File: src/rtl/dcache_wt.sv
// dcache_wt: direct-mapped, write-through, no-write-allocate L1 data cache
// for the memory stage of a 5-stage RISC-V core.
//
// Ports:
//   clk_i, rst_ni         clock, asynchronous active-low reset
//   mem_read_i            load access this cycle
//   mem_write_i           store access this cycle (wins over mem_read_i)
//   type_control_i        00 byte, 01 half, 10/11 word
//   sign_ext_flag_i       1 = sign-extend sub-word loads
//   addr_i                byte address
//   write_data_i          right-aligned store data
//   read_data_o           extended load result (0 unless a read hit)
//   cache_stall_o         1 = hold pipeline, access not complete
//   bm_req_o .. bm_wstrb_o  registered backing-memory request
//   bm_rdata_i, bm_ack_i  backing-memory response
module dcache_wt #(
  parameter int unsigned DATA_WIDTH        = 32,
  parameter int unsigned INDEX_BITS        = 4,
  parameter int unsigned OFFSET_WORDS_BITS = 2
) (
  input  logic                  clk_i,
  input  logic                  rst_ni,
  input  logic                  mem_read_i,
  input  logic                  mem_write_i,
  input  logic [1:0]            type_control_i,
  input  logic                  sign_ext_flag_i,
  input  logic [DATA_WIDTH-1:0] addr_i,
  input  logic [DATA_WIDTH-1:0] write_data_i,
  output logic [DATA_WIDTH-1:0] read_data_o,
  output logic                  cache_stall_o,
  output logic                  bm_req_o,
  output logic                  bm_we_o,
  output logic [DATA_WIDTH-1:0] bm_addr_o,
  output logic [DATA_WIDTH-1:0] bm_wdata_o,
  output logic [3:0]            bm_wstrb_o,
  input  logic [DATA_WIDTH-1:0] bm_rdata_i,
  input  logic                  bm_ack_i
);

  localparam int unsigned IdxLsb  = 2 + OFFSET_WORDS_BITS;
  localparam int unsigned TagLsb  = IdxLsb + INDEX_BITS;
  localparam int unsigned TagBits = DATA_WIDTH - TagLsb;
  localparam int unsigned Sets    = 1 << INDEX_BITS;
  localparam int unsigned Words   = 1 << OFFSET_WORDS_BITS;

  typedef enum logic [1:0] {StIdle, StFill, StWrite} state_e;

  state_e                       state_q, state_d;
  logic [OFFSET_WORDS_BITS-1:0] cnt_q, cnt_d;
  logic                         req_q, req_d;
  logic                         we_q, we_d;
  logic [DATA_WIDTH-1:0]        baddr_q, baddr_d;
  logic [DATA_WIDTH-1:0]        wdata_q, wdata_d;
  logic [3:0]                   wstrb_q, wstrb_d;
  logic [Sets-1:0]              valid_q;

  logic [TagBits-1:0]    tag_q  [Sets];
  logic [DATA_WIDTH-1:0] data_q [Sets][Words];

  // Request side (pipeline address)
  logic [INDEX_BITS-1:0]        idx;
  logic [OFFSET_WORDS_BITS-1:0] word;
  logic [TagBits-1:0]           tag;
  logic                         hit;
  logic [DATA_WIDTH-1:0]        rd_word;

  assign idx     = addr_i[TagLsb-1:IdxLsb];
  assign word    = addr_i[IdxLsb-1:2];
  assign tag     = addr_i[DATA_WIDTH-1:TagLsb];
  assign hit     = valid_q[idx] && (tag_q[idx] == tag);
  assign rd_word = data_q[idx][word];

  // Backing side: fill/merge use the held request address, not the pipeline one
  logic [INDEX_BITS-1:0]        b_idx;
  logic [OFFSET_WORDS_BITS-1:0] b_word;
  logic [TagBits-1:0]           b_tag;
  logic                         b_hit;
  logic                         ack;

  assign b_idx  = baddr_q[TagLsb-1:IdxLsb];
  assign b_word = baddr_q[IdxLsb-1:2];
  assign b_tag  = baddr_q[DATA_WIDTH-1:TagLsb];
  assign b_hit  = valid_q[b_idx] && (tag_q[b_idx] == b_tag);
  assign ack    = bm_ack_i && req_q;

  // Load lane select and extension
  logic [7:0]            ld_byte;
  logic [15:0]           ld_half;
  logic [DATA_WIDTH-1:0] ld_ext;

  always_comb begin
    unique case (addr_i[1:0])
      2'b00:   ld_byte = rd_word[7:0];
      2'b01:   ld_byte = rd_word[15:8];
      2'b10:   ld_byte = rd_word[23:16];
      default: ld_byte = rd_word[31:24];
    endcase
    ld_half = addr_i[1] ? rd_word[31:16] : rd_word[15:0];
    case (type_control_i)
      2'b00:   ld_ext = {{24{sign_ext_flag_i & ld_byte[7]}}, ld_byte};
      2'b01:   ld_ext = {{16{sign_ext_flag_i & ld_half[15]}}, ld_half};
      default: ld_ext = rd_word;
    endcase
  end

  assign read_data_o = (state_q == StIdle && mem_read_i && !mem_write_i && hit) ? ld_ext : '0;

  // Store lane replication and byte enables
  logic [DATA_WIDTH-1:0] st_data;
  logic [3:0]            st_strb;

  always_comb begin
    case (type_control_i)
      2'b00: begin
        st_data = {4{write_data_i[7:0]}};
        st_strb = 4'b0001 << addr_i[1:0];
      end
      2'b01: begin
        st_data = {2{write_data_i[15:0]}};
        st_strb = 4'b0011 << {addr_i[1], 1'b0};
      end
      default: begin
        st_data = write_data_i;
        st_strb = 4'b1111;
      end
    endcase
  end

  logic fill_we, fill_done, wr_merge, valid_clr;

  always_comb begin
    state_d       = state_q;
    cnt_d         = cnt_q;
    req_d         = req_q;
    we_d          = we_q;
    baddr_d       = baddr_q;
    wdata_d       = wdata_q;
    wstrb_d       = wstrb_q;
    cache_stall_o = 1'b0;
    fill_we       = 1'b0;
    fill_done     = 1'b0;
    wr_merge      = 1'b0;
    valid_clr     = 1'b0;
    unique case (state_q)
      StIdle: begin
        if (mem_write_i) begin
          cache_stall_o = 1'b1;
          state_d       = StWrite;
          req_d         = 1'b1;
          we_d          = 1'b1;
          baddr_d       = {addr_i[DATA_WIDTH-1:2], 2'b00};
          wdata_d       = st_data;
          wstrb_d       = st_strb;
        end else if (mem_read_i && !hit) begin
          cache_stall_o = 1'b1;
          state_d       = StFill;
          cnt_d         = '0;
          req_d         = 1'b1;
          we_d          = 1'b0;
          baddr_d       = {addr_i[DATA_WIDTH-1:IdxLsb], {IdxLsb{1'b0}}};
          // Line is overwritten word by word; keep it invalid until complete
          valid_clr     = 1'b1;
        end
      end
      StFill: begin
        cache_stall_o = 1'b1;
        if (ack) begin
          fill_we = 1'b1;
          cnt_d   = cnt_q + 1'b1;
          baddr_d = baddr_q + DATA_WIDTH'(4);
          if (cnt_q == {OFFSET_WORDS_BITS{1'b1}}) begin
            fill_done = 1'b1;
            req_d     = 1'b0;
            state_d   = StIdle;
          end
        end
      end
      StWrite: begin
        cache_stall_o = !bm_ack_i;
        if (ack) begin
          wr_merge = b_hit;
          req_d    = 1'b0;
          we_d     = 1'b0;
          state_d  = StIdle;
        end
      end
      default: state_d = StIdle;
    endcase
  end

  always_ff @(posedge clk_i or negedge rst_ni) begin
    if (!rst_ni) begin
      state_q <= StIdle;
      cnt_q   <= '0;
      req_q   <= 1'b0;
      we_q    <= 1'b0;
      baddr_q <= '0;
      wdata_q <= '0;
      wstrb_q <= '0;
      valid_q <= '0;
    end else begin
      state_q <= state_d;
      cnt_q   <= cnt_d;
      req_q   <= req_d;
      we_q    <= we_d;
      baddr_q <= baddr_d;
      wdata_q <= wdata_d;
      wstrb_q <= wstrb_d;
      if (valid_clr) valid_q[idx] <= 1'b0;
      if (fill_done) valid_q[b_idx] <= 1'b1;
    end
  end

  // Tag and data arrays carry no reset; valid bits gate their use
  always_ff @(posedge clk_i) begin
    if (fill_we) data_q[b_idx][cnt_q] <= bm_rdata_i;
    if (fill_done) tag_q[b_idx] <= b_tag;
    if (wr_merge) begin
      for (int b = 0; b < 4; b++) begin
        if (wstrb_q[b]) data_q[b_idx][b_word][8*b +: 8] <= wdata_q[8*b +: 8];
      end
    end
  end

  assign bm_req_o   = req_q;
  assign bm_we_o    = we_q;
  assign bm_addr_o  = baddr_q;
  assign bm_wdata_o = wdata_q;
  assign bm_wstrb_o = wstrb_q;

endmodule

File: config.mk
export PLATFORM = ihp-sg13g2
export DESIGN_NAME = dcache_wt
export DESIGN_NICKNAME = d
export VERILOG_FILES = /design/src/rtl/dcache_wt.sv
export SDC_FILE = /design/constraint.sdc
export NUM_CORES = 2
export LEC_CHECK = 0
export BUFFER_PORTS_ARGS = -buffer_cell sg13g2_buf_2
export CAP_MARGIN = 10
export CORE_MARGIN = 20
export CORE_UTILIZATION = 40
export DETAILED_ROUTE_END_ITERATION = 16
export PLACE_DENSITY = 0.54
export SYNTH_ARGS = -nofsm -noshare
export SYNTH_HDL_FRONTEND = slang
export SYNTH_SLANG_ARGS = --single-unit
File: constraint.sdc
create_clock -name clk_i -period 7.3 [get_ports clk_i]
set_clock_uncertainty 0.05 [all_clocks]
set_input_delay 1.46 -clock clk_i [delete_from_list [all_inputs] [get_ports clk_i]]
set_output_delay 1.46 -clock clk_i [all_outputs]
set_load 0.03 [all_outputs]
File: ihp-sg13g2_excerpts/config.mk
# Some lines of ihp-sg13g2/config.mk
# The design's config.mk overrides what is set with ?=.
export DONT_USE_CELLS += \
sg13g2_lgcp_1 \
sg13g2_sighold \
sg13g2_slgcp_1 \
sg13g2_dfrbp_2
export MIN_ROUTING_LAYER    ?= Metal2
export MAX_ROUTING_LAYER    ?= Metal5
File: ihp-sg13g2_excerpts/tech.lef
# Some lines of ihp-sg13g2/lef/sg13g2_tech.lef
LAYER Metal1
  TYPE ROUTING ;
  DIRECTION HORIZONTAL ;
  PITCH 0.42 ;
  WIDTH 0.16 ;
END Metal1
LAYER Metal2
  TYPE ROUTING ;
  DIRECTION VERTICAL ;
  PITCH 0.48 ;
  WIDTH 0.20 ;
END Metal2
LAYER Metal3
  TYPE ROUTING ;
  DIRECTION HORIZONTAL ;
  PITCH 0.42 ;
  WIDTH 0.20 ;
END Metal3
LAYER Metal4
  TYPE ROUTING ;
  DIRECTION VERTICAL ;
  PITCH 0.48 ;
  WIDTH 0.20 ;
END Metal4
LAYER Metal5
  TYPE ROUTING ;
  DIRECTION HORIZONTAL ;
  PITCH 0.42 ;
  WIDTH 0.20 ;
END Metal5
# Some lines of ihp-sg13g2/lef/sg13g2_stdcell.lef
SITE CoreSite
  CLASS CORE ;
  SIZE 0.48 BY 3.78 ;
END CoreSite
File: ihp-sg13g2_excerpts/setRC.tcl
# Some lines of ihp-sg13g2/setRC.tcl
# Resistance in kohm and capacitance in pF, per um of wire. Final timing uses extracted values instead.
set_layer_rc -layer Metal2 -resistance 2.53519E-03 -capacitance 1.69121E-04
set_layer_rc -layer Metal3 -resistance 1.54329E-03 -capacitance 1.82832E-04
set_layer_rc -layer Metal4 -resistance 6.31424E-04 -capacitance 1.66454E-04
set_layer_rc -layer Metal5 -resistance 6.84051E-04 -capacitance 8.57431E-05
set_wire_rc -signal -resistance 2.07259E-03 -capacitance 1.73072E-04
set_wire_rc -clock -resistance 2.48603E-03 -capacitance 1.44812E-04
File: ihp-sg13g2_excerpts/cells.lib
/* Excerpt of the cell library that the flow read, with its values unchanged. Cells: for some kinds
   of gate, the type with the most instances after synthesis. It also covers part of the worst setup
   path after synthesis. Delay tables are given for some arcs of that path, cut to the rows and
   columns near its slews and loads. Other cells, attributes and tables are omitted. */
/* ihp-sg13g2/lib/sg13g2_stdcell_typ_1p20V_25C.lib */
library (sg13g2_stdcell_typ_1p20V_25C) {
  delay_model : table_lookup;
  capacitive_load_unit (1,pf);
  leakage_power_unit : "1pW";
  time_unit : "1ns";
  voltage_unit : "1V";
  input_threshold_pct_fall : 50;
  input_threshold_pct_rise : 50;
  nom_temperature : 25;
  nom_voltage : 1.2;
  output_threshold_pct_fall : 50;
  output_threshold_pct_rise : 50;
  slew_lower_threshold_pct_fall : 20;
  slew_lower_threshold_pct_rise : 20;
  slew_upper_threshold_pct_fall : 80;
  slew_upper_threshold_pct_rise : 80;
  operating_conditions (sg13g2_stdcell_typ_1p20V_25C) {
    process : 1;
    temperature : 25;
    voltage : 1.2;
  }
  lu_table_template (TIMING_DELAY_7x7ds1) {
    variable_1 : input_net_transition;
    variable_2 : total_output_net_capacitance;
  }
  cell (sg13g2_a21oi_1) {
    area : 9.072;
    pin (Y) {
      direction : "output";
      function : "!((A1*A2)+B1)";
      timing () {
        related_pin : "A1";
        timing_sense : negative_unate;
        timing_type : combinational;
        cell_fall (TIMING_DELAY_7x7ds1) {
          index_1 ("0.0186, 0.0966");
          index_2 ("0.001, 0.0234, 0.039");
          values ( \
            "0.0394872, 0.134277, 0.198303", \
            "0.0686326, 0.176287, 0.240891" \
          );
        }
      }
    }
    pin (A1) {
      direction : "input";
      capacitance : 0.00301392;
    }
    pin (A2) {
      direction : "input";
      capacitance : 0.00304949;
    }
    pin (B1) {
      direction : "input";
      capacitance : 0.00287829;
    }
  }
  cell (sg13g2_buf_1) {
    area : 7.2576;
    cell_leakage_power : 110.317;
    pin (X) {
      direction : "output";
      function : "A";
    }
    pin (A) {
      direction : "input";
      capacitance : 0.00226339;
    }
  }
  cell (sg13g2_buf_16) {
    area : 45.36;
    pin (X) {
      direction : "output";
      function : "A";
      timing () {
        related_pin : "A";
        timing_sense : positive_unate;
        timing_type : combinational;
        cell_rise (TIMING_DELAY_7x7ds1) {
          index_1 ("0.0186, 0.0966");
          index_2 ("0.001, 0.3744");
          values ( \
            "0.0559696, 0.129942", \
            "0.09361, 0.168776" \
          );
        }
      }
    }
    pin (A) {
      direction : "input";
      capacitance : 0.0170499;
    }
  }
  cell (sg13g2_buf_8) {
    area : 23.5872;
    pin (X) {
      direction : "output";
      function : "A";
      timing () {
        related_pin : "A";
        timing_sense : positive_unate;
        timing_type : combinational;
        cell_rise (TIMING_DELAY_7x7ds1) {
          index_1 ("0.0186, 0.0966");
          index_2 ("0.001, 0.1872");
          values ( \
            "0.0558704, 0.128711", \
            "0.0936785, 0.167695" \
          );
        }
      }
    }
    pin (A) {
      direction : "input";
      capacitance : 0.00856578;
    }
  }
  cell (sg13g2_dfrbpq_1) {
    area : 48.9888;
    cell_leakage_power : 510.516;
    pin (Q) {
      direction : "output";
      function : "IQ";
    }
    pin (CLK) {
      direction : "input";
      capacitance : 0.00276968;
    }
    pin (D) {
      direction : "input";
      capacitance : 0.00141962;
    }
    pin (RESET_B) {
      direction : "input";
      capacitance : 0.00508666;
    }
    ff (IQ,IQN) {
      clear : "RESET_B'";
      clocked_on : "CLK";
      next_state : "D";
    }
  }
  cell (sg13g2_mux2_1) {
    area : 18.144;
    pin (X) {
      direction : "output";
      function : "(!S*A0)+(S*A1)";
      timing () {
        related_pin : "A1";
        timing_sense : positive_unate;
        timing_type : combinational;
        cell_fall (TIMING_DELAY_7x7ds1) {
          index_1 ("0.0186, 0.0966");
          index_2 ("0.001, 0.0234");
          values ( \
            "0.0969935, 0.171768", \
            "0.128675, 0.204437" \
          );
        }
      }
    }
    pin (A0) {
      direction : "input";
      capacitance : 0.00278055;
    }
    pin (A1) {
      direction : "input";
      capacitance : 0.00288461;
    }
    pin (S) {
      direction : "input";
      capacitance : 0.00505031;
    }
  }
  cell (sg13g2_nand2_1) {
    area : 7.2576;
    cell_leakage_power : 81.2456;
    pin (Y) {
      direction : "output";
      function : "!(A*B)";
    }
    pin (A) {
      direction : "input";
      capacitance : 0.00288593;
    }
    pin (B) {
      direction : "input";
      capacitance : 0.00297812;
    }
  }
  cell (sg13g2_nand3_1) {
    area : 9.072;
    pin (Y) {
      direction : "output";
      function : "!(A*B*C)";
      timing () {
        related_pin : "C";
        timing_sense : negative_unate;
        timing_type : combinational;
        cell_rise (TIMING_DELAY_7x7ds1) {
          index_1 ("0.0186, 0.0966");
          index_2 ("0.001, 0.0234");
          values ( \
            "0.0313866, 0.0958941", \
            "0.0617536, 0.139592" \
          );
        }
      }
    }
    pin (A) {
      direction : "input";
      capacitance : 0.00287977;
    }
    pin (B) {
      direction : "input";
      capacitance : 0.00300949;
    }
    pin (C) {
      direction : "input";
      capacitance : 0.00297917;
    }
  }
  cell (sg13g2_o21ai_1) {
    area : 9.072;
    pin (Y) {
      direction : "output";
      function : "!((A1+A2)*B1)";
      timing () {
        related_pin : "A1";
        timing_sense : negative_unate;
        timing_type : combinational;
        cell_rise (TIMING_DELAY_7x7ds1) {
          index_1 ("0.0186, 0.0966, 0.174");
          index_2 ("0.001, 0.0234, 0.039");
          values ( \
            "0.0668415, 0.223627, 0.330984", \
            "0.0953483, 0.256032, 0.363672", \
            "0.113884, 0.283765, 0.391799" \
          );
        }
      }
    }
    pin (A1) {
      direction : "input";
      capacitance : 0.00337155;
    }
    pin (A2) {
      direction : "input";
      capacitance : 0.0033406;
    }
    pin (B1) {
      direction : "input";
      capacitance : 0.00320963;
    }
  }
}
# Use of the excerpt's cells after synthesis

Cells by type:

| library cell                  | number | area of all instances (um^2) |
|---|---|---|
| nand2_1                       | 4,474  | 32,470.5 |
| nand3_1                       | 4,062  | 36,850.5 |
| dfrbpq_1                      | 2,520  | 123,451.8 |
| buf_1                         | 1,010  | 7,330.2 |
| o21ai_1                       | 339    | 3,075.4 |
| mux2_1                        | 269    | 4,880.7 |
| buf_8                         | 208    | 4,906.1 |
| buf_16                        | 111    | 5,035.0 |
| a21oi_1                       | 111    | 1,007.0 |
| types not in the excerpt (32) | 3,429  | 62,271.6 |
| total                         | 16,533 | 281,278.8 |

# Cell delays on the worst setup path before layout

OpenSTA, ideal clock, no wires.

Path kind: input to output
Input arrival: 1.4600 ns

Arcs:

| library cell | timing arc | edges      | input transition (ns) | fanout | load (pF) | cell delay (ns) | arrival at the output (ns) |
|---|---|---|---|---|---|---|---|
| buf_8        | A->X       | rise->rise | 0.0000                | 3      | 0.0520    | 0.0667          | 1.5267 |
| buf_16       | A->X       | rise->rise | 0.0383                | 7      | 0.0955    | 0.0843          | 1.6110 |
| buf_16       | A->X       | rise->rise | 0.0382                | 10     | 0.0972    | 0.0846          | 1.6956 |
| buf_8        | A->X       | rise->rise | 0.0386                | 10     | 0.0438    | 0.0824          | 1.7779 |
| buf_4        | A->X       | rise->rise | 0.0358                | 10     | 0.0936    | 0.1559          | 1.9338 |
| mux4_1       | S0->X      | rise->fall | 0.1070                | 1      | 0.0027    | 0.2440          | 2.1778 |
| mux4_1       | A1->X      | fall->fall | 0.0380                | 1      | 0.0028    | 0.1759          | 2.3538 |
| mux2_1       | A1->X      | fall->fall | 0.0381                | 2      | 0.0056    | 0.1202          | 2.4740 |
| mux4_1       | A1->X      | fall->fall | 0.0428                | 1      | 0.0029    | 0.1779          | 2.6518 |
| nand3_1      | C->Y       | fall->rise | 0.0399                | 1      | 0.0033    | 0.0467          | 2.6985 |
| o21ai_1      | B1->Y      | rise->fall | 0.0454                | 3      | 0.0089    | 0.0735          | 2.7720 |
| o21ai_1      | A1->Y      | fall->rise | 0.0743                | 1      | 0.0039    | 0.1076          | 2.8796 |
| buf_4        | A->X       | rise->rise | 0.0787                | 7      | 0.0378    | 0.1334          | 3.0130 |
| buf_8        | A->X       | rise->rise | 0.0559                | 10     | 0.0410    | 0.0897          | 3.1027 |
| a21oi_1      | A1->Y      | rise->fall | 0.0352                | 1      | 0.0300    | 0.1704          | 3.2730 |

Data arrival time: 3.2730 ns
Data required time: 5.7900 ns
Path slack: 2.5170 ns

==> out/qor.tcl <==
set qor(status) {finished with violations}
set qor(violated_checks) {max-fanout violations}
set qor(totalWireLength_mm) 893
set qor(synthesis.area_per_instance_um2) 17.0
set qor(synth.ff_latch_count) 2520
set qor(clock_tree.htree_level_count) 6
set qor(worst_slack_ns) 0.262
set qor(synth_top_cell_area_share_pct) 43.9
set qor(die_w_um) 879
set qor(cts_tree) {built}
set qor(dieHeight_um) 879
set qor(filler_cell_count) 41787
set qor(final_core_utilization_pct) 44.1
set qor(cts_root_buf) {sg13g2_buf_16}
set qor(global_route.peak_usage_layer) {Metal2}
set qor(tap-cell-count) 0
set qor(critical_path_arrival_ns) 5.53
set qor(gr-usage-all-layers_pct) 14.2
set qor(timing_max_transition_violations_final) 0
set qor(critical_path.max_fanout) 8
set qor(floorplan.rows) 221
set qor(drv_fanout) 7
set qor(dr.first_iter.drc_count) 10738
set qor(timing.final.setup_violations) 0
set qor(port-buffer-count) 204
set qor(syn2layout_area_growth_pct) 9.71
set qor(antenna_found_initial) 40
set qor(global_route.usage.metal3_pct) 24.5
set qor(measured_slew_at_the_worst_slew_check_pin_ns) 1.23
set qor(i_o_pins) 207
set qor(static-leakage-power_nw) 26100
set qor(clk_latency_ns) 0.53
set qor(rsz0062_at_grt) {no}
set qor(synth_cell_type_count) 41
set qor(number_of_hold_violations_in_the_final_report) 0
set qor(synth.yosys.warnings) 1
set qor(worst-endpoint-required_ns) 5.79
set qor(peakVddDrop_mv) 7.55
set qor(timing.critical_path.from) {addr_i[4]}
set qor(coreArea_um2) 700000
set qor(ctsResizeCount) 0
set qor(first_pass_iters) 5
set qor(dpl_cell_area_um2) 291000
set qor(die-area_um2) 772000
set qor(fin_setup_tns_ns) 0
set qor(grt_start_max_net_pins) 17
set qor(crit_path_end_kind) {primary output}
set qor(layout.cell_area.non_filler_um2) 309000
set qor(mapped_area_um2) 281000
set qor(post-synth-top-count-cell) {sg13g2_nand2_1}
set qor(max_cap_violations) 0
set qor(crit_reg_reg_startpoint) {bm_addr_o[4]$_DFFE_PN0P_}
set qor(timing.hold.worst.start) {bm_wdata_o[24]$_DFFE_PN0P_}
set qor(ys_seq_area_share_pct) 43.9
set qor(vias) 137003
set qor(crit_path_start_kind) {input pin}
set qor(numCtsBuffers) 385
set qor(synth.top_cells.by_area) {sg13g2_dfrbpq_1 44%, sg13g2_nand3_1 13%, sg13g2_mux4_1 12%}
set qor(post_layout_power_w) 0.0399
set qor(max-slew-margin-rel_pct) 51.0
set qor(gr-total-overflow) 0
set qor(fmaxAchievable_ghz) 0.142
set qor(detail_route.wl_per_cell_um) 45.2
set qor(drc) 0
set qor(drtAntennaViolNets) 0
set qor(grt_use_metal2_pct) 31.3
set qor(layout.nets) 19853
set qor(worstSetupPathType) {input pin to primary output}
set qor(grt.metal4_usage_pct) 1.41
set qor(grt_first_pass_wirelength_mm) 1230
set qor(fin_crit_ns) 7.04
set qor(synthesis.instances) 16533
set qor(place_congestion) 0.569
set qor(cts.reportedPaths.clkPinSlew_ns) 0.03
set qor(initial_core_util_pct) 40.2
set qor(setup.reg_to_reg.worst_slack_ns) 1.78
set qor(clk_buf_depth) 4
set qor(synth.cells.most_frequent) {4474 x sg13g2_nand2_1, 4062 x sg13g2_nand3_1, 2520 x sg13g2_dfrbpq_1}
set qor(cts_post_setup_buffers_inserted) 0
set qor(min_path_type) {flip-flop to flip-flop}
set qor(synth_area_leader_cell) {sg13g2_dfrbpq_1}
set qor(most_instantiated_flip_flop_cell_in_the_synthesis_netlist) {sg13g2_dfrbpq_1}
set qor(hpwlAfterDp_mm) 711
set qor(post_route_cells_drive_above_1_share_pct) 4.63
set qor(power.density_nw_per_um2) 129
set qor(cts.hold.buffers_added) 0
set qor(first_global_vias) 132184
set qor(tritoncts_num_sinks) 2520
set qor(min_period_over_period_pct) 96.4
set qor(pre_cts_ws_ns) 0.307
set qor(detail_route.vias_per_cell) 6.93
==> registers in the layout (all words and copies together), names as in the netlist <==
register / count
bm_wdata_o: 32
cnt_q: 2
bm_we_o: 1
bm_addr_o: 30
valid_q: 16
bm_req_o: 1
data_q: 2048
bm_wstrb_o: 4
state_q: 2
tag_q: 384
==> worst paths after layout <==
kind	end	depth (start not counted)
max reg2reg	data_q[4][84]$_DFFE_PP_	17
max	read_data_o[29]	17
min in group asynchronous	bm_addr_o[19]$_DFFE_PN0P_	1
min reg2reg	bm_wdata_o[24]$_DFFE_PN0P_	2
max in group asynchronous	bm_wdata_o[9]$_DFFE_PN0P_	4
min	bm_wdata_o[24]$_DFFE_PN0P_	2
==> cells by family after synthesis <==
kind of cell | Yosys count | share of synthesized area (%)
and+or+nand+nor | 9960 | 30.4
DFF | 2520 | 43.9
AOI/OAI and AO/OA | 564 | 1.96
other | 2 | 0.00516
buffers and inverters | 2306 | 10.1
xor gates and xnor gates | 44 | 0.227
muxes | 1137 | 13.5
==> report_power, final <==
| group | switching (W) | internal [W] | total [W] |
|---|---|---|---|
| logic | 0.00539 | 0.00245 | 0.00784 |
| clock network | 0.00455 | 0.00776 | 0.0123 |
| registers | 0.000737 | 0.0190 | 0.0198 |
| total | 0.0107 | 0.0292 | 0.0399 |
==> cell usage in the layout (no fill, tap or decap), types with 5 or more instances in the layout <==
cell              count
sg13g2_o21ai_1      339
sg13g2_dfrbpq_1    2520
sg13g2_xor2_1         7
sg13g2_mux2_1       269
sg13g2_nand2b_1      42
sg13g2_a21oi_1      111
sg13g2_nand2_2       24
sg13g2_antennanp      9
sg13g2_nor2_2         5
sg13g2_nor4_1        33
sg13g2_mux4_1       868
sg13g2_buf_16       390
sg13g2_nor2_1       165
sg13g2_tiehi       2432
sg13g2_nor4_2       149
sg13g2_and2_1        79
sg13g2_a21o_1        12
sg13g2_or2_1         19
sg13g2_and3_1         5
sg13g2_buf_2        292
sg13g2_inv_2          5
sg13g2_nor2b_1       26
sg13g2_xnor2_1       37
sg13g2_buf_8          6
sg13g2_nor3_1       149
sg13g2_a221oi_1      21
sg13g2_and4_1        16
sg13g2_inv_1         61
sg13g2_buf_1       2326
sg13g2_nand4_1      699
sg13g2_buf_4         14
sg13g2_a22oi_1       58
sg13g2_nand3_1     4062
sg13g2_nand2_1     4474
sg13g2_a21oi_2       23
==> cell type report <==
type                    instances  area, µm²  share of cell area (%)
diodes                          9       49.0                  0.0159
clock buffers                 390      17700                    5.73
clock inverters                 1       7.26                 0.00235
inverters                      65        361                   0.117
multi-input cells           11705     129000                    42.0
flip-flops and latches       2520     123000                    40.0
tie cells                    2434      17700                    5.72
repair buffers               2638      19900                    6.44
==> per-stage QoR <==
| stage | hold slack (ns) | cells |
|---|---|---|
| global placement | 0.225 | 19362 |
| CTS | 0.240 | 19753 |
| global route | 0.257 | 19755 |
| detailed placement | 0.234 | 19362 |
| floorplan | 0.222 | 18965 |
| finish | 0.242 | 19762 |
==> layer usage <==
layer | wire length [µm] | share of wire, % | vias to the layer above
Metal1 | - | - | 64814
Metal2 | 401000 | 45 | 66093
Metal3 | 422000 | 47 | 5835
Metal4 | 62400 | 7.0 | 261
Metal5 | 7300 | 0.82 | -
==> worst max-delay path: stages <==
cell and delay [ns]:
sg13g2_buf_2 0.17, sg13g2_buf_8 0.16, sg13g2_buf_4 0.19, sg13g2_buf_4 0.20
sg13g2_buf_1 0.21, sg13g2_buf_1 0.22, sg13g2_mux4_1 0.28, sg13g2_mux4_1 0.31
sg13g2_mux4_1 0.32, sg13g2_nor2b_1 0.11, sg13g2_a21oi_1 0.07, sg13g2_o21ai_1 0.18
sg13g2_o21ai_1 0.85, sg13g2_buf_4 0.36, sg13g2_buf_1 0.11, sg13g2_a21oi_1 0.12
sg13g2_buf_2 0.16
Note: power is estimated with default switching activity, not from simulation.
